[config.mk]
export PLATFORM = ihp-sg13g2
export DESIGN_NAME = product_accumulator
export DESIGN_NICKNAME = d
export VERILOG_FILES = /design/src/rtl/mult_pkg.sv /design/src/rtl/sat_adder.sv /design/src/rtl/product_accumulator.sv
export SDC_FILE = /design/constraint.sdc
export NUM_CORES = 1
export LEC_CHECK = 0
export BUFFER_PORTS_ARGS = -buffer_cell sg13g2_buf_1
export CAP_MARGIN = 20
export CORE_ASPECT_RATIO = 0.7
export CORE_MARGIN = 20
export CORE_UTILIZATION = 49
export CTS_CLUSTER_DIAMETER = 120
export CTS_CLUSTER_SIZE = 6
export DETAILED_ROUTE_END_ITERATION = 8
export PLACE_DENSITY = 0.76
export SYNTH_ARGS = -nofsm -noshare
export SYNTH_HDL_FRONTEND = slang
export SYNTH_HIERARCHICAL = 1
export SYNTH_SLANG_ARGS = --single-unit
[constraint.sdc]
create_clock -name clk -period 2.05 [get_ports clk]
set_input_delay 0.41 -clock clk [delete_from_list [all_inputs] [get_ports clk]]
set_output_delay 0.41 -clock clk [all_outputs]
set_load 0.005 [all_outputs]
[src/rtl/mult_pkg.sv]
// Shared definitions for the multiplier datapath and its downstream accumulation stages.
package mult_pkg;

    localparam int PROD_W_DEF = 8;
    localparam int ACC_W_DEF  = 12;
    localparam int COUNT_DEF  = 8;

    typedef enum logic [1:0] {
        ST_IDLE  = 2'd0,
        ST_ACCUM = 2'd1,
        ST_HOLD  = 2'd2
    } state_t;

    // Sample counter must be able to hold COUNT itself.
    function automatic int cnt_width(input int count);
        return $clog2(count + 1);
    endfunction

endpackage

[src/rtl/sat_adder.sv]
// Unsigned adder that clamps to all-ones on carry out and reports the clamp.
module sat_adder #(
    parameter int ACC_W = 12
) (
    input  logic [ACC_W-1:0] a,
    input  logic [ACC_W-1:0] b,
    output logic [ACC_W-1:0] sum,
    output logic             overflow
);

    logic [ACC_W:0] sum_wide;

    always_comb begin
        sum_wide = {1'b0, a} + {1'b0, b};
        overflow = sum_wide[ACC_W];
        sum      = sum_wide[ACC_W] ? {ACC_W{1'b1}} : sum_wide[ACC_W-1:0];
    end

endmodule

[src/rtl/product_accumulator.sv]
// Sums frames of COUNT multiplier products into a saturating total with valid/ready on both sides.
//
// state    | meaning
// ST_IDLE  | no sample of the current frame accepted yet
// ST_ACCUM | 1..COUNT-1 samples accepted
// ST_HOLD  | frame total presented, waiting for out_ready
module product_accumulator
    import mult_pkg::*;
#(
    parameter int PROD_W = PROD_W_DEF,
    parameter int ACC_W  = ACC_W_DEF,
    parameter int COUNT  = COUNT_DEF
) (
    input  logic              clk,
    input  logic              rst_n,
    input  logic              clear,
    input  logic              in_valid,
    output logic              in_ready,
    input  logic [PROD_W-1:0] in_product,
    output logic              out_valid,
    input  logic              out_ready,
    output logic [ACC_W-1:0]  out_sum,
    output logic              out_overflow,
    output logic              busy
);

    localparam int            CW       = cnt_width(COUNT);
    localparam logic [CW-1:0] CNT_LAST = CW'(COUNT);

    state_t            state;
    logic [ACC_W-1:0]  acc;
    logic [CW-1:0]     cnt;
    logic              acc_ovf;

    logic              accept;
    logic [CW-1:0]     cnt_nxt;
    logic [ACC_W-1:0]  add_a;
    logic [ACC_W-1:0]  add_b;
    logic [ACC_W-1:0]  add_sum;
    logic              add_ovf;
    logic              ovf_nxt;

    assign in_ready = !clear && (state != ST_HOLD);
    assign accept   = in_valid && in_ready;
    assign busy     = (state != ST_IDLE);
    assign cnt_nxt  = cnt + CW'(1);

    // Starting a frame adds into zero, so IDLE and ACCUM share the adder path.
    assign add_a   = (state == ST_IDLE) ? '0 : acc;
    assign add_b   = ACC_W'(in_product);
    assign ovf_nxt = acc_ovf | add_ovf;

    sat_adder #(
        .ACC_W(ACC_W)
    ) u_sat_adder (
        .a        (add_a),
        .b        (add_b),
        .sum      (add_sum),
        .overflow (add_ovf)
    );

    always_ff @(posedge clk or negedge rst_n) begin
        if (!rst_n) begin
            state        <= ST_IDLE;
            acc          <= '0;
            cnt          <= '0;
            acc_ovf      <= 1'b0;
            out_valid    <= 1'b0;
            out_sum      <= '0;
            out_overflow <= 1'b0;
        end else if (clear) begin
            state        <= ST_IDLE;
            acc          <= '0;
            cnt          <= '0;
            acc_ovf      <= 1'b0;
            out_valid    <= 1'b0;
            out_sum      <= '0;
            out_overflow <= 1'b0;
        end else begin
            case (state)
                ST_IDLE, ST_ACCUM: begin
                    if (accept) begin
                        acc     <= add_sum;
                        cnt     <= cnt_nxt;
                        acc_ovf <= ovf_nxt;
                        if (cnt_nxt == CNT_LAST) begin
                            state        <= ST_HOLD;
                            out_valid    <= 1'b1;
                            out_sum      <= add_sum;
                            out_overflow <= ovf_nxt;
                        end else begin
                            state <= ST_ACCUM;
                        end
                    end
                end
                ST_HOLD: begin
                    if (out_ready) begin
                        state        <= ST_IDLE;
                        acc          <= '0;
                        cnt          <= '0;
                        acc_ovf      <= 1'b0;
                        out_valid    <= 1'b0;
                        out_sum      <= '0;
                        out_overflow <= 1'b0;
                    end
                end
                default: begin
                    state        <= ST_IDLE;
                    acc          <= '0;
                    cnt          <= '0;
                    acc_ovf      <= 1'b0;
                    out_valid    <= 1'b0;
                    out_sum      <= '0;
                    out_overflow <= 1'b0;
                end
            endcase
        end
    end

endmodule
[ihp-sg13g2_excerpts/config.mk]
# Excerpt of ihp-sg13g2/config.mk
# A value set with ?= is a default, which the design's own settings replace.
export DONT_USE_CELLS += \
sg13g2_lgcp_1 \
sg13g2_sighold \
sg13g2_slgcp_1 \
sg13g2_dfrbp_2
export IO_PLACER_V ?= Metal2
export IO_PLACER_H ?= Metal3
export CORE_MARGIN ?= 17.5
export PLACE_DENSITY ?= 0.65
export MIN_ROUTING_LAYER    ?= Metal2
export MAX_ROUTING_LAYER    ?= Metal5
[ihp-sg13g2_excerpts/tech.lef]
# Excerpt of ihp-sg13g2/lef/sg13g2_tech.lef
LAYER Metal1
  TYPE ROUTING ;
  DIRECTION HORIZONTAL ;
  PITCH 0.42 ;
  WIDTH 0.16 ;
END Metal1
LAYER Metal2
  TYPE ROUTING ;
  DIRECTION VERTICAL ;
  PITCH 0.48 ;
  WIDTH 0.20 ;
END Metal2
LAYER Metal3
  TYPE ROUTING ;
  DIRECTION HORIZONTAL ;
  PITCH 0.42 ;
  WIDTH 0.20 ;
END Metal3
LAYER Metal4
  TYPE ROUTING ;
  DIRECTION VERTICAL ;
  PITCH 0.48 ;
  WIDTH 0.20 ;
END Metal4
LAYER Metal5
  TYPE ROUTING ;
  DIRECTION HORIZONTAL ;
  PITCH 0.42 ;
  WIDTH 0.20 ;
END Metal5
# Excerpt of ihp-sg13g2/lef/sg13g2_stdcell.lef
SITE CoreSite
  CLASS CORE ;
  SIZE 0.48 BY 3.78 ;
END CoreSite
[ihp-sg13g2_excerpts/setRC.tcl]
# Excerpt of ihp-sg13g2/setRC.tcl
# Resistance in kohm and capacitance in pF, per um of wire. Final timing uses extracted values instead.
set_layer_rc -layer Metal2 -resistance 2.53519E-03 -capacitance 1.69121E-04
set_layer_rc -layer Metal3 -resistance 1.54329E-03 -capacitance 1.82832E-04
set_layer_rc -layer Metal4 -resistance 6.31424E-04 -capacitance 1.66454E-04
set_layer_rc -layer Metal5 -resistance 6.84051E-04 -capacitance 8.57431E-05
set_wire_rc -signal -resistance 2.07259E-03 -capacitance 1.73072E-04
set_wire_rc -clock -resistance 2.48603E-03 -capacitance 1.44812E-04
[ihp-sg13g2_excerpts/cells.lib]
/* Parts of the Liberty data used for synthesis and timing (excerpt, values as in the source). It
   holds, for a selection of cell families, the type with the most total area after synthesis of the
   first run. It also covers part of the worst setup path after layout of the first run. Delay
   tables are given for some arcs of that path, cut to the rows and columns near its slews and
   loads. Where several tables fit an arc's edges, the slowest sets its delay; tables that set no
   delay on this path are left out. Further tables are examples, with their first few index points
   only. Other cells, attributes and tables are omitted. */
/* ihp-sg13g2/lib/sg13g2_stdcell_typ_1p20V_25C.lib */
library (sg13g2_stdcell_typ_1p20V_25C) {
  delay_model : table_lookup;
  capacitive_load_unit (1,pf);
  leakage_power_unit : "1pW";
  time_unit : "1ns";
  voltage_unit : "1V";
  nom_temperature : 25;
  nom_voltage : 1.2;
  operating_conditions (sg13g2_stdcell_typ_1p20V_25C) {
    process : 1;
    temperature : 25;
    voltage : 1.2;
  }
  power_lut_template (POWER_7x7ds1) {
    variable_1 : input_transition_time;
    variable_2 : total_output_net_capacitance;
  }
  lu_table_template (TIMING_DELAY_7x7ds1) {
    variable_1 : input_net_transition;
    variable_2 : total_output_net_capacitance;
  }
  power_lut_template (passive_POWER_7x1ds1) {
    variable_1 : input_transition_time;
  }
  cell (sg13g2_a21o_1) {
    area : 12.7008;
    cell_leakage_power : 158.296;
    pin (X) {
      direction : "output";
      function : "((A1*A2)+B1)";
    }
    pin (A1) {
      direction : "input";
      capacitance : 0.00271758;
    }
    pin (A2) {
      direction : "input";
      capacitance : 0.00280734;
    }
    pin (B1) {
      direction : "input";
      capacitance : 0.00263163;
    }
  }
  cell (sg13g2_a21oi_1) {
    area : 9.072;
    pin (Y) {
      direction : "output";
      function : "!((A1*A2)+B1)";
      timing () {
        related_pin : "A2";
        timing_sense : negative_unate;
        timing_type : combinational;
        cell_rise (TIMING_DELAY_7x7ds1) {
          index_1 ("0.0966, 0.174");
          index_2 ("0.001, 0.0234, 0.039");
          values ( \
            "0.0831245, 0.219637, 0.310125", \
            "0.100136, 0.247476, 0.338835" \
          );
        }
      }
    }
    pin (A1) {
      direction : "input";
      capacitance : 0.00301392;
    }
    pin (A2) {
      direction : "input";
      capacitance : 0.00304949;
    }
    pin (B1) {
      direction : "input";
      capacitance : 0.00287829;
    }
  }
  cell (sg13g2_and3_1) {
    area : 12.7008;
    pin (X) {
      direction : "output";
      function : "(A*B*C)";
      timing () {
        related_pin : "B";
        timing_sense : positive_unate;
        timing_type : combinational;
        cell_rise (TIMING_DELAY_7x7ds1) {
          index_1 ("0.0966, 0.174");
          index_2 ("0.001, 0.0234");
          values ( \
            "0.129781, 0.205969", \
            "0.152556, 0.230409" \
          );
        }
      }
    }
    pin (A) {
      direction : "input";
      capacitance : 0.00253572;
    }
    pin (B) {
      direction : "input";
      capacitance : 0.00251441;
    }
    pin (C) {
      direction : "input";
      capacitance : 0.00252248;
    }
  }
  cell (sg13g2_dfrbpq_1) {
    area : 48.9888;
    cell_leakage_power : 510.516;
    pin (Q) {
      direction : "output";
      function : "IQ";
    }
    pin (CLK) {
      direction : "input";
      capacitance : 0.00276968;
      internal_power () {
        rise_power (passive_POWER_7x1ds1) {
          index_1 ("0.0186, 0.0966");
          values ( \
            "0.0110468, 0.0106605" \
          );
        }
      }
    }
    pin (D) {
      direction : "input";
      capacitance : 0.00141962;
    }
    pin (RESET_B) {
      direction : "input";
      capacitance : 0.00508666;
    }
    ff (IQ,IQN) {
      clear : "RESET_B'";
      clocked_on : "CLK";
      next_state : "D";
    }
  }
  cell (sg13g2_nand3_1) {
    area : 9.072;
    cell_leakage_power : 87.1848;
    pin (Y) {
      direction : "output";
      function : "!(A*B*C)";
      timing () {
        related_pin : "A";
        timing_sense : negative_unate;
        timing_type : combinational;
        cell_fall (TIMING_DELAY_7x7ds1) {
          index_1 ("0.0186, 0.0966");
          index_2 ("0.001, 0.0234");
          values ( \
            "0.0439296, 0.180243", \
            "0.0694206, 0.217081" \
          );
        }
      }
      internal_power () {
        related_pin : "C";
        rise_power (POWER_7x7ds1) {
          index_1 ("0.0186, 0.0966, 0.174");
          index_2 ("0.001, 0.0234");
          values ( \
            "0.00232837, 0.00234017", \
            "0.00211818, 0.00223454", \
            "0.00217747, 0.0021787" \
          );
        }
      }
    }
    pin (A) {
      direction : "input";
      capacitance : 0.00287977;
    }
    pin (B) {
      direction : "input";
      capacitance : 0.00300949;
    }
    pin (C) {
      direction : "input";
      capacitance : 0.00297917;
    }
  }
  cell (sg13g2_nor2_1) {
    area : 7.2576;
    cell_leakage_power : 82.9235;
    pin (Y) {
      direction : "output";
      function : "!(A+B)";
      timing () {
        related_pin : "B";
        timing_sense : negative_unate;
        timing_type : combinational;
        cell_rise (TIMING_DELAY_7x7ds1) {
          index_1 ("0.0186, 0.0966, 0.174");
          index_2 ("0.001, 0.0234, 0.039");
          values ( \
            "0.0354437, 0.167884, 0.257977", \
            "0.0583183, 0.203188, 0.293381", \
            "0.0706742, 0.236449, 0.327929" \
          );
        }
      }
    }
    pin (A) {
      direction : "input";
      capacitance : 0.00304068;
    }
    pin (B) {
      direction : "input";
      capacitance : 0.00291906;
    }
  }
  cell (sg13g2_o21ai_1) {
    area : 9.072;
    cell_leakage_power : 126.64;
    pin (Y) {
      direction : "output";
      function : "!((A1+A2)*B1)";
    }
    pin (A1) {
      direction : "input";
      capacitance : 0.00337155;
    }
    pin (A2) {
      direction : "input";
      capacitance : 0.0033406;
    }
    pin (B1) {
      direction : "input";
      capacitance : 0.00320963;
    }
  }
  cell (sg13g2_xnor2_1) {
    area : 14.5152;
    pin (Y) {
      direction : "output";
      function : "!(A^B)";
      timing () {
        related_pin : "B";
        timing_sense : positive_unate;
        timing_type : combinational;
        when : "A";
        cell_fall (TIMING_DELAY_7x7ds1) {
          index_1 ("0.0186, 0.0966, 0.174");
          index_2 ("0.001, 0.0234");
          values ( \
            "0.0719399, 0.16319", \
            "0.103958, 0.197621", \
            "0.124748, 0.219568" \
          );
        }
      }
    }
    pin (A) {
      direction : "input";
      capacitance : 0.00562179;
    }
    pin (B) {
      direction : "input";
      capacitance : 0.00508831;
    }
  }
}
# After elaboration in Yosys (flattened, before gate mapping)
# Index checks and enable logic that the tools add are counted.
[classes]
n_addsub = 2
eq_ne = 7
mux = 31
bitwise_logic = 1
n_reduce_logical = 8
[ops]
columns = ["op", "n"]
rows = [
  ["12-bit 2-to-1 mux", 8],
  ["12-bit case mux with 2 select lines", 2],
  ["12-bit by 8-bit adder with 13-bit output", 1],
  ["4-bit 2-to-1 mux", 3],
  ["1-bit 2-to-1 mux", 9],
  ["3-bit inequality test, second input constant", 3],
  ["2-bit 2-to-1 mux", 4],
  ["4-bit case mux with 2 select lines", 1],
  ["1-bit case mux with 2 select lines", 3],
  ["4-bit by 1-bit adder with 4-bit output, second input constant", 1],
  ["4-bit == test, second input constant", 1],
  ["2-bit case mux with 2 select lines", 1],
  ["3-bit AND reduction", 1],
  ["2-bit by 1-bit == test with 1-bit output, second input constant", 1],
  ["2-bit == test, second input constant", 1],
  ["1-bit logical AND", 2],
  ["2-bit logical NOT", 1],
  ["2-bit inequality test, second input constant", 1],
  ["2-bit AND reduction", 1],
  ["2-bit nonzero test", 1],
  ["2-bit OR reduction", 1],
  ["1-bit logical NOT", 1],
  ["1-bit OR", 1],
]
[totals]
register_bits = 33
output_inout_bits = 16
word_cells = 56

# Longest topological paths before layout
# Gate-level depths: netlist of the first run.
[logic_depth]
ltp_word = 8
ltp_mapped = 16

# By module
# Netlist of the first run, hierarchy kept.
[modules_own_cells]
columns = ["mod", "n_inst", "cells_each", "area_each_um2"]
rows = [
  ["product_accumulator", 1, 163, 2796.0],
  ["sat_adder", 1, 102, 1063.2],
]

# Least setup slack after synthesis of the first run
# OpenSTA, ideal clock, no wires.
[synth_timing]
kind = "register -> register"
start = "reg state[1]"
end = "reg out_sum[5]"
setup_time_ns = 0.117
arrival_time_ns = 2.002
t_required_ns = 1.933
slack_ns = -0.068
stages_incl_launch_ff = 17
synth_period_minus_slack_ns = 2.118
path_cell_list = "dfrbpq_1 buf_4 nor2_1 buf_1 nor2_1 xor2_1 and3_1 nor3_1 a221oi_1 nand4_1 nand4_1 nand3_1 buf_4 nand3_1 nand3_1 nor2_1 a21o_1"
[synth_via]
elab_chain_len = 8
elab_cells_between_ends = 18
cone_classes = "add/sub (1); eq/ne (6); mux (6); reduce/logical (5)"
[synth_rtl]
columns = ["item", "line_no", "text"]
rows = [
  ["start: declaration", "product_accumulator.sv:30", "state_t state;"],
  ["start signal: assignment", "product_accumulator.sv:64", "state <= ST_IDLE;"],
  ["start signal: assignment", "product_accumulator.sv:72", "state <= ST_IDLE;"],
  ["start signal: assignment", "product_accumulator.sv:87", "state <= ST_HOLD;"],
  ["2-bit logical NOT", "product_accumulator.sv:49", "assign add_a = (state == ST_IDLE) ? '0 : acc;"],
  ["12-bit 2-to-1 mux", "product_accumulator.sv:49", ""],
  ["net add_a[5]", "product_accumulator.sv:37", "logic [ACC_W-1:0] add_a;"],
  ["12-bit by 8-bit adder with 13-bit output", "sat_adder.sv:14", "sum_wide = {1'b0, a} + {1'b0, b};"],
  ["12-bit 2-to-1 mux", "sat_adder.sv:16", "sum = sum_wide[ACC_W] ? {ACC_W{1'b1}} : sum_wide[ACC_W-1:0];"],
  ["net add_sum[5]", "product_accumulator.sv:39", "logic [ACC_W-1:0] add_sum;"],
  ["12-bit 2-to-1 mux", "product_accumulator.sv:86", "if (cnt_nxt == CNT_LAST) begin"],
  ["12-bit 2-to-1 mux", "product_accumulator.sv:82", "if (accept) begin"],
  ["12-bit case mux with 2 select lines", "product_accumulator.sv:80", "case (state)"],
  ["12-bit 2-to-1 mux", "product_accumulator.sv:71", "end else if (clear) begin"],
  ["end signal: assignment", "product_accumulator.sv:89", "out_sum <= add_sum;"],
  ["end: declaration", "product_accumulator.sv:22", "output logic [ACC_W-1:0] out_sum,"],
]
# The timed path passes the listed nets, and every way through them passes these cells. The select of a mux whose other input is x is not followed.
# A chain may end at the register's enable or synchronous reset.

# Worst setup path in the final report of the first run
[layout_timing]
start = "reg state[1]"
end = "reg out_sum[8]"
# Same word-level chain as after synthesis.

# Use of the excerpt's cells after synthesis of the first run
[synth_cell_usage]
columns = ["cell_type", "n", "total_area_um2"]
rows = [
  ["dfrbpq_1", 33, 1616.6],
  ["nand3_1", 32, 290.3],
  ["nor2_1", 38, 275.8],
  ["o21ai_1", 22, 199.6],
  ["a21o_1", 15, 190.5],
  ["xnor2_1", 10, 145.2],
  ["a21oi_1", 11, 99.8],
  ["and3_1", 2, 25.4],
  ["types not in the excerpt (24)", 102, 1016.0],
  ["total", 265, 3859.2],
]

# Cell delays on the worst setup path of the routed design of the first run
# With extracted wires. A load is pins plus wire; the timer also models wire resistance, so a delay can differ from the table's value at that load.
[layout_launch]
kind = "register -> register"
launch_clk_at_ns = 0.2132
[layout_path_arcs]
columns = ["cell_type", "pins", "edges", "input_wire_delay_ns", "input_transition_ns", "fanout", "output_load_pF", "arc_delay_ns", "t_out_ns"]
rows = [
  ["dfrbpq_2", "CLK->Q", "rise->rise", 0.0000, 0.0381, 2, 0.0111, 0.1926, 0.4058],
  ["nor2_2", "A->Y", "rise->fall", 0.0002, 0.0366, 1, 0.0090, 0.0405, 0.4464],
  ["buf_8", "A->X", "fall->fall", 0.0000, 0.0275, 8, 0.0550, 0.0855, 0.5319],
  ["nor2_2", "B->Y", "fall->rise", 0.0016, 0.0353, 4, 0.0197, 0.0947, 0.6282],
  ["xor2_1", "B->X", "rise->rise", 0.0004, 0.0978, 2, 0.0094, 0.1555, 0.7841],
  ["and3_1", "B->X", "rise->rise", 0.0001, 0.1044, 3, 0.0152, 0.1804, 0.9646],
  ["buf_1", "A->X", "rise->rise", 0.0001, 0.0786, 1, 0.0032, 0.0818, 1.0465],
  ["buf_1", "A->X", "rise->rise", 0.0000, 0.0254, 1, 0.0040, 0.0612, 1.1078],
  ["buf_1", "A->X", "rise->rise", 0.0000, 0.0260, 1, 0.0065, 0.0688, 1.1767],
  ["buf_1", "A->X", "rise->rise", 0.0001, 0.0354, 1, 0.0043, 0.0667, 1.2434],
  ["buf_1", "A->X", "rise->rise", 0.0000, 0.0278, 1, 0.0030, 0.0595, 1.3030],
  ["buf_1", "A->X", "rise->rise", 0.0000, 0.0226, 1, 0.0088, 0.0742, 1.3773],
  ["nand3b_1", "C->Y", "rise->fall", 0.0002, 0.0444, 3, 0.0139, 0.1477, 1.5251],
  ["a21oi_1", "A2->Y", "fall->rise", 0.0000, 0.1390, 1, 0.0076, 0.1341, 1.6592],
  ["a21oi_2", "B1->Y", "rise->fall", 0.0001, 0.0952, 1, 0.0091, 0.0532, 1.7125],
  ["xnor2_1", "B->Y", "fall->fall", 0.0001, 0.0648, 1, 0.0037, 0.1021, 1.8148],
  ["nand3_1", "C->Y", "fall->rise", 0.0000, 0.0477, 1, 0.0049, 0.0549, 1.8697],
  ["nand3_1", "A->Y", "rise->fall", 0.0000, 0.0443, 2, 0.0096, 0.1061, 1.9759],
  ["nor2_1", "B->Y", "fall->rise", 0.0001, 0.1125, 1, 0.0040, 0.0809, 2.0569],
  ["a21o_1", "B1->X", "rise->rise", 0.0000, 0.0671, 1, 0.0024, 0.0783, 2.1352],
]
[layout_capture]
arrival_time_ns = 2.1352
t_required_ns = 2.1515
slack_ns = 0.0163

==> results.yml, run 1 <==
run_status:
  status: "completed"
finish:
  fin_area_um2: 4690
  antenna_cells: 0
  fill_cells: 367
  layout.nets: 380
  seqCellArea_um2: 1620
  stdcell_count: 372
  multiInputGateArea_um2: 1990
  drive_gt1_frac: 0.0780
  area_growth_pct: 21.5
synth:
  ys_top_cells_by_area: "dfrbpq_1 (42%), nand3_1 (7.5%), nor2_1 (7.1%)"
  synth_largest_area_cell: "dfrbpq_1"
  seq_area_frac_synth: 0.419
  ys_seq_elements: 33
  netlist.area_leader.share: 0.419
  synth-warning-count: 4
  yosysUniqueCellTypes: 32
  synth_area_per_cell_um2: 14.6
  syn_area_um2: 3860
  synth_ff_type: "dfrbpq_1"
  syn-instance-count: 265
drt:
  drtAntennaViolNets: 0
  routed_wire_length_per_instance_um: 21.2
  drc_errors: 0
  vias: 2111
  routed_via_density: 5.67
  drt_wl_total_um: 7890
  drt-initial-drc-count: 98
  dr.pass1.iters: 4
global_route:
  overflow: 0
  grt_pass1_wl_um: 11400
  grt_max_degree: 12
  grt_pass1_vias: 1958
  track_usage: 0.0594
  grt_antenna_before_repair: 0
sta:
  drv_fanout: 0
  setup_violations: 0
  finalHoldViolCount: 0
  fin_skew_ns: 0.00414
  worst_slew_pin_slew_ns: 0.447
  fmax_mhz: 492
  period_needed_ns: 2.03
  slew-limit-headroom: 0.822
  slew_violations: 0
  rsz0062_at_grt: "true"
  final.setup.tns_ns: 0
  fin_crit_sh: 0.992
die:
  dieArea_um2: 16700
  die_h_um: 114
  start_util: 0.537
  num_rows: 18
  die_x_um: 146
  core-area_um2: 7190
  tap_cells: 0
  ioPinCount: 29
placement:
  post_dp_cell_area_um2: 4240
  gp_congestion: 0.514
  port_buffers: 28
  dpl.hpwl_um: 5730
  placed_cells: 322
setup_path:
  crit_path_end_kind: "flip-flop"
  worstPathArrival_ns: 2.14
  r2r_start: "state[1]"
  path_class: "reg2reg"
  crit_path_max_fanout: 8
  rr_worst_depth: 19
  cp-start-kind: "flip-flop"
  rr_endpoint: "out_sum[8]"
  rrSetupSlack_ns: 0.02
  required_ns: 2.15
min_path:
  worstHoldStart: "out_valid"
  min_path_type: "reg2reg"
  whs_path_depth: 2
  worstHoldEndpoint: "out_valid"
clock_network:
  cts_sinks: 33
  holdBufCountCts: 0
  cts_tree: "done"
  path_clk_slew_ns: 0.04
  clock-root-buffer: "buf_4"
  cts_max_path_buffers: 2
  numCtsBuffers: 9
  insertion_delay_ns: 0.22
  htree_levels: 3
flow_run:
  maxCapViolations: 0
power_and_ir_drop:
  cellPowerDensity_nw_per_um2: 300
  power_leakage_nw: 177
  vdd_drop_max_uv: 2570
==> cells by family (layout without fill, tap and decap cells) <==
kind of cell	after synthesis	in the layout	share of synthesized area
XOR/XNOR	22	22	0.0827
AO/OA/AOI/OAI	52	52	0.140
multiplexers	1	1	0.00470
buffers and inverters	36	129	0.0733
flip-flops	33	33	0.419
AND/OR/NAND/NOR	120	120	0.278
other	1	15	0.00188
==> synthesized netlist by cell type, drive strengths merged, types with 10 or more instances <==
| cell | n |
|---|---|
| a21o | 15 |
| a21oi | 11 |
| buf | 12 |
| dfrbpq | 33 |
| inv | 24 |
| nand2 | 14 |
| nand3 | 32 |
| nor2 | 40 |
| o21ai | 22 |
| xnor2 | 10 |
| xor2 | 12 |
==> stage by stage <==
stage / worst slack (ns) / power [mW] / hold WS (ns) / util
detailed placement: -0.0280 / 1.06 / 0.296 / 0.590
floorplan: 0.0111 / 1.02 / 0.272 / -
global route: -0.139 / 1.45 / 0.321 / 0.653
CTS: 0.0261 / 1.38 / 0.307 / 0.615
finish: 0.0163 / 1.41 / 0.307 / 0.653
global placement: 0.0630 / 1.06 / 0.295 / 0.590
==> report_power, final <==
part           internal, mW  switching (mW)
Combinational        0.0706           0.102
Sequential            0.897         0.00634
Clock                 0.171           0.159
Total                  1.14           0.267
==> worst max-delay path by stage <==
| stage | depth (start not counted) | from | endpoint | slack (ns) |
|---|---|---|---|---|
| 6_report | 19 | state[1] | out_sum[8] | 0.02 |
| 2_1_floorplan | 16 | state[1] | out_sum[5] | 0.01 |
| 3_5_place_dp | 13 | in_product[0] | out_sum[0] | -0.03 |
| 3_3_place_gp | 13 | in_product[5] | out_sum[0] | 0.06 |
| 4_1_cts | 15 | state[1] | out_sum[0] | 0.03 |
| 5_1_grt | 19 | state[1] | out_sum[8] | -0.14 |
==> critical path, stage by stage, from the launching register on <==
cell and delay (ns):
dfrbpq_2 0.19, nor2_2 0.04, buf_8 0.09, nor2_2 0.09, xor2_1 0.16, and3_1 0.18, buf_1 0.08, buf_1 0.06
buf_1 0.07, buf_1 0.07, buf_1 0.06, buf_1 0.07, nand3b_1 0.15, a21oi_1 0.13, a21oi_2 0.05, xnor2_1 0.10
nand3_1 0.05, nand3_1 0.11, nor2_1 0.08, a21o_1 0.08
==> what timing repair did <==
| item | in CTS | in global routing |
|---|---|---|
| pin swaps | 1 | 16 |
| setup endpoints to repair | 7 | 22 |
| setup buffers | 1 | 33 |
| gates resized for setup | 1 | 8 |
==> cell type report <==
type / count / area share
flip-flops and latches: 33 / 0.345
inverters: 24 / 0.0279
clock buffers: 9 / 0.0279
multi-input cells: 195 / 0.425
tie cells: 15 / 0.0232
clock inverters: 7 / 0.00812
repair buffers: 89 / 0.143
==> state kept, by name, indices dropped and copies added (netlist names) <==
register	cells
acc	12
out_sum	12
cnt	4
state	2
acc_ovf	1
out_overflow	1
out_valid	1
==> routing by layer <==
layer	track usage	vias to the layer above	share of wire	wire length [µm]
Metal1	-	1109	-	-
Metal4	0	0	0.043	341
Metal3	0.105	54	0.47	3740
Metal5	0	-	0	0
Metal2	0.137	948	0.48	3810
==> cell usage in the layout, fill, tap and decap left out, types with 2 or more instances in the layout <==
cell      instances
buf_1            87
nand3_1          32
dfrbpq_1         32
inv_1            31
nor2_1           31
o21ai_1          22
a21o_1           15
tielo            15
xor2_1           12
nand2_1          12
buf_4            10
xnor2_1          10
nor2_2            9
a21oi_1           9
nand4_1           5
nor2b_1           4
nand3b_1          4
and2_1            4
or2_1             3
nor3_1            3
nor4_1            3
a22oi_1           2
nor3_2            2
nand2_2           2
and3_1            2
a221oi_1          2
a21oi_2           2
No activity file was read; power rests on OpenSTA's default activity.
==> run 2: changes to the inputs <==
--- a/config.mk
+++ b/config.mk
@@ -8,11 +8,13 @@
 export BUFFER_PORTS_ARGS = -buffer_cell sg13g2_buf_1
 export CAP_MARGIN = 20
+export CELL_PAD_IN_SITES_DETAIL_PLACEMENT = 0
+export CELL_PAD_IN_SITES_GLOBAL_PLACEMENT = 1
 export CORE_ASPECT_RATIO = 0.7
 export CORE_MARGIN = 20
-export CORE_UTILIZATION = 49
+export CORE_UTILIZATION = 41
 export CTS_CLUSTER_DIAMETER = 120
 export CTS_CLUSTER_SIZE = 6
 export DETAILED_ROUTE_END_ITERATION = 8
-export PLACE_DENSITY = 0.76
+export PLACE_DENSITY = 0.8
 export SYNTH_ARGS = -nofsm -noshare
 export SYNTH_HDL_FRONTEND = slang
==> constraint.sdc (replaced) <==
create_clock -name clk -period 2.05 [get_ports clk]
set_input_delay 0.41 -clock clk [delete_from_list [all_inputs] [get_ports clk]]
set_output_delay 0.41 -clock clk [all_outputs]
set_load 0.01 [all_outputs]
==> run 2 against run 1 <==
Compared with the run above: flip-flop and latch count is the same; die area grew 13%; count of clock-buffer cells in the layout is the same; utilization shrank 12 points; final area shrank 0.89%; largest cell class unchanged.
==> results.yml, run 2 (synthesis results as in run 1) <==
drt:
  drt_wl_total_um: 7480
  drtAntennaViolNets: 0
  vias: 1979
  routed-wl-metal3_um: 3590
  routed_via_density: 5.48
  dr.pass1.iters: 4
  wirelength_metal2_um: 3780
  routed_wire_length_per_instance_um: 20.7
  drt-initial-drc-count: 75
  drc_errors: 0
  dr_wl_metal4_um: 107
placement:
  gp_congestion: 0.499
  port_buffers: 28
  dpl.hpwl_um: 5810
  post_dp_cell_area_um2: 4280
power_and_ir_drop:
  vdd_drop_max_uv: 2850
  cellPowerDensity_nw_per_um2: 302
  power_leakage_nw: 269
die:
  num_rows: 20
  die_h_um: 121
  start_util: 0.441
  tap_cells: 0
  die_x_um: 156
  dieArea_um2: 18900
  core-area_um2: 8750
  ioPinCount: 29
global_route:
  grt_max_degree: 12
  grt_antenna_before_repair: 0
  grt_pass1_wl_um: 11800
  track_usage: 0.0547
  grt_pass1_vias: 2009
  overflow: 0
sta:
  fin_crit_sh: 0.991
  slew_violations: 0
  final.setup.tns_ns: 0
  slew-limit-headroom: 0.821
  rsz0062_at_grt: "true"
  drv_fanout: 0
  setup_violations: 0
  fin_skew_ns: 0.00454
  period_needed_ns: 2.03
  finalHoldViolCount: 0
  worst_slew_pin_slew_ns: 0.448
  fmax_mhz: 492
setup_path:
  crit_path_max_fanout: 4
  cp-start-kind: "flip-flop"
  rrSetupSlack_ns: 0.02
  rr_worst_depth: 16
  required_ns: 2.13
  crit_path_end_kind: "flip-flop"
  r2r_start: "state[0]"
  worstPathArrival_ns: 2.12
  rr_endpoint: "acc[9]"
  endpoint: "acc[9]"
  startpoint: "state[0]"
  path_class: "reg2reg"
finish:
  reg_top3: "acc x12, out_sum x12, cnt x4"
  layout.nets: 369
  final_common_cell: "buf_1"
  fin_area_um2: 4650
  utilization: 0.532
  antenna_cells: 0
  layout_common_cells: "buf_1 (70), nand3_1 (32), inv_1 (31), dfrbpq_1 (31), nor2_1 (29)"
  drive_gt1_frac: 0.108
  area_growth_pct: 20.5
run_status:
  status: "completed"
min_path:
  min_path_type: "reg2reg"
clock_network:
  holdBufCountCts: 0
  htree_levels: 3
  path_clk_slew_ns: 0.04
  insertion_delay_ns: 0.22
  cts_sinks: 33
  cts_max_path_buffers: 2
  cts_tree: "done"
  clock-root-buffer: "buf_4"
  numCtsBuffers: 9
flow_run:
  maxCapViolations: 0
## run 2: cell count changes in the layout (fill, tap and decap cells not counted), moves of 2 or more
cell    change
nor2_2      +2
nor3_2      +2
nor3_1      -2
buf_1      -17
nor2_1      -2
buf_2       +5
## run 2: worst min-delay path by stage
stage / startpoint / endpoint / slack (ns) / cells past startpoint
2_1_floorplan: acc_ovf / acc_ovf / 0.27 / 2
3_3_place_gp: acc_ovf / acc_ovf / 0.30 / 2
3_5_place_dp: acc_ovf / acc_ovf / 0.29 / 2
4_1_cts: acc_ovf / acc_ovf / 0.31 / 2
5_1_grt: out_sum[2] / out_sum[2] / 0.32 / 1
6_report: out_sum[10] / out_sum[10] / 0.31 / 1
## run 2: cell type report
| class | count | area, µm² |
|---|---|---|
| inverter | 24 | 131 |
| tie | 15 | 109 |
| clock inverter | 7 | 38.1 |
| clock buffer | 9 | 131 |
| fill | 539 | 4100 |
| timing repair buffer | 78 | 615 |
| sequential | 33 | 1620 |
| multi-input combinational | 195 | 2000 |
## run 2: what timing repair did
action | 4_1_cts | 5_1_grt
gates resized for setup | 3 | 18
endpoints found under the setup margin | 7 | 22
pin swaps | 5 | 19
setup buffers | 5 | 10
hold endpoints to repair | 0 | 0
## run 2: report_power, final
part,internal (mW),switching (mW)
Sequential,0.898,0.00606
Clock,0.171,0.160
Combinational,0.0692,0.0969
## run 2: per-stage QoR
step / cells / setup slack (ns) / hold slack (ns) / power [mW]
after floorplan: 279 / 0.0109 / 0.272 / 1.02
final: 361 / 0.0182 / 0.308 / 1.40
after detailed placement: 330 / -0.0381 / 0.294 / 1.06
after global placement: 330 / 0.0192 / 0.296 / 1.06
after global routing: 361 / -0.160 / 0.317 / 1.46
after CTS: 351 / 0.00201 / 0.307 / 1.40
## run 2: critical path: stages (launching register included)
cell      delay, ns
dfrbpq_2       0.20
nor2_2         0.05
buf_8          0.08
nor2_2         0.10
xor2_1         0.15
and3_2         0.18
nor3_2         0.04
a221oi_1       0.20
nand4_1        0.18
nand4_1        0.09
nand3_1        0.14
buf_2          0.12
buf_2          0.08
nand3_1        0.04
nand3_1        0.12
buf_1          0.10
o21ai_1        0.04
## run 2: layer usage
layer | track usage | vias to the layer above | share of wire
Metal3 | 0.0982 | 34 | 0.48
Metal2 | 0.123 | 854 | 0.51
Metal5 | 0 | - | 0
Metal4 | 0 | 0 | 0.014
Metal1 | - | 1091 | -
==> run 3: changes to the inputs <==
RECOVER_POWER = 50   (was default)
==> run 3 against run 2 <==
Compared with the run above: count of clock-buffer cells in the layout is the same; worst hold slack is the same; first-iteration DRC count is the same; via count shrank 0.20%; total power is essentially flat; final area is essentially flat; combinational power is essentially flat; critical path depth is the same; final cell count is the same; fmax is essentially flat; sequential power is essentially flat; largest cell class unchanged; largest power group unchanged.
==> results.yml, run 3 (synthesis results as in run 1) <==
drt:
  wirelength_metal2_um: 3790
  vias: 1975
  drt-initial-drc-count: 75
  routed_wire_length_per_instance_um: 20.7
  routed-wl-metal3_um: 3580
  dr_wl_metal4_um: 97
  drtAntennaViolNets: 0
  drt_wl_total_um: 7470
  drc_errors: 0
  dr.pass1.iters: 4
  routed_via_density: 5.47
finish:
  layout_common_cells: "buf_1 (71), nand3_1 (32), inv_1 (31), dfrbpq_1 (31), nor2_1 (29)"
  final_common_cell: "buf_1"
  drive_gt1_frac: 0.105
  layout.nets: 369
  fill_cells: 538
  stdcell_count: 361
  area_growth_pct: 20.4
  multiInputGateArea_um2: 2000
  fin_area_um2: 4650
  antenna_cells: 0
  reg_top3: "acc x12, out_sum x12, cnt x4"
  seqCellArea_um2: 1620
setup_path:
  path_class: "reg2reg"
  crit_path_end_kind: "flip-flop"
  required_ns: 2.13
  rr_worst_depth: 16
  cp-start-kind: "flip-flop"
  worstPathArrival_ns: 2.12
  crit_path_max_fanout: 4
min_path:
  whs_path_depth: 1
  min_path_type: "reg2reg"
clock_network:
  numCtsBuffers: 9
  cts_tree: "done"
  insertion_delay_ns: 0.22
  htree_levels: 3
  holdBufCountCts: 0
  path_clk_slew_ns: 0.04
  clock-root-buffer: "buf_4"
  cts_sinks: 33
  cts_max_path_buffers: 2
sta:
  rsz0062_at_grt: "true"
  setup_violations: 0
  fin_crit_sh: 0.991
  slew_violations: 0
  slew-limit-headroom: 0.821
  worst_slew_pin_slew_ns: 0.448
  fin_ws_ns: 0.0181
  finalHoldViolCount: 0
  period_needed_ns: 2.03
  fin_skew_ns: 0.00454
  fmax_mhz: 492
  drv_fanout: 0
  final.setup.tns_ns: 0
die:
  core-area_um2: 8750
  start_util: 0.441
  num_rows: 20
  tap_cells: 0
  ioPinCount: 29
  dieArea_um2: 18900
  die_x_um: 156
  die_h_um: 121
placement:
  post_dp_cell_area_um2: 4280
  gp_congestion: 0.499
  dp_slack_ns: -0.0381
  dpl.hpwl_um: 5810
  placed_cells: 330
  port_buffers: 28
power_and_ir_drop:
  vdd_drop_max_uv: 2850
  cellPowerDensity_nw_per_um2: 302
  power_leakage_nw: 270
run_status:
  status: "completed"
global_route:
  grt_pass1_vias: 2009
  grt_antenna_before_repair: 0
  overflow: 0
  grt_max_degree: 12
  track_usage: 0.0547
  grt_pass1_wl_um: 11800
flow_run:
  maxCapViolations: 0
[run 3: changes by cell type in the layout (fill, tap and decap cells not counted)]
| cell | delta |
|---|---|
| buf_1 | +1 |
| buf_2 | -1 |
[run 3: layout make-up]
class	instances	share of cell area
sequential	33	0.349
clock buffer	9	0.0281
multi-input combinational	195	0.431
clock inverter	7	0.00820
tie	15	0.0234
inverter	24	0.0281
timing repair buffer	78	0.132
[run 3: layer usage]
metal	part of all wire	up-vias	global-route usage
Metal1	-	1091	-
Metal2	0.51	854	0.123
Metal3	0.48	30	0.0982
Metal4	0.013	0	0
Metal5	0	-	0
[run 3: worst paths after layout]
kind	from	end	slack (ns)
min in group asynchronous	rst_n	state[0]	0.52
min	out_sum[10]	out_sum[10]	0.31
max reg2reg	state[0]	acc[9]	0.02
max in group asynchronous	rst_n	cnt[2]	0.99
max	state[0]	acc[9]	0.02
min reg2reg	out_sum[10]	out_sum[10]	0.31
[run 3: worst max-delay path, stage by stage (launching register included)]
cell and delay (ns):
dfrbpq_2 0.20, nor2_2 0.05, buf_8 0.08, nor2_2 0.10, xor2_1 0.15, and3_2 0.18, nor3_2 0.04, a221oi_1 0.20
nand4_1 0.18, nand4_1 0.09, nand3_1 0.14, buf_2 0.12, buf_2 0.08, nand3_1 0.04, nand3_1 0.12, buf_1 0.10
o21ai_1 0.04
[run 3: timing repair]
item | CTS | global route
gates resized for setup | 3 | 18
setup buffers | 5 | 10
pin swaps | 5 | 19
setup endpoints to repair | 7 | 22
[run 3: per-stage QoR]
stage	hold WS, ns	power (mW)	utilization
after floorplan	0.272	1.02	-
after global placement	0.296	1.06	0.489
after detailed placement	0.294	1.06	0.489
after CTS	0.307	1.40	0.514
after global routing	0.317	1.46	0.531
final	0.308	1.40	0.531
[run 3: power by group]
| part | internal, mW | total, mW | switching (mW) |
|---|---|---|---|
| sequential | 0.898 | 0.904 | 0.00606 |
| clock | 0.171 | 0.332 | 0.160 |
| combinational | 0.0690 | 0.166 | 0.0969 |
| total | 1.14 | 1.40 | 0.263 |
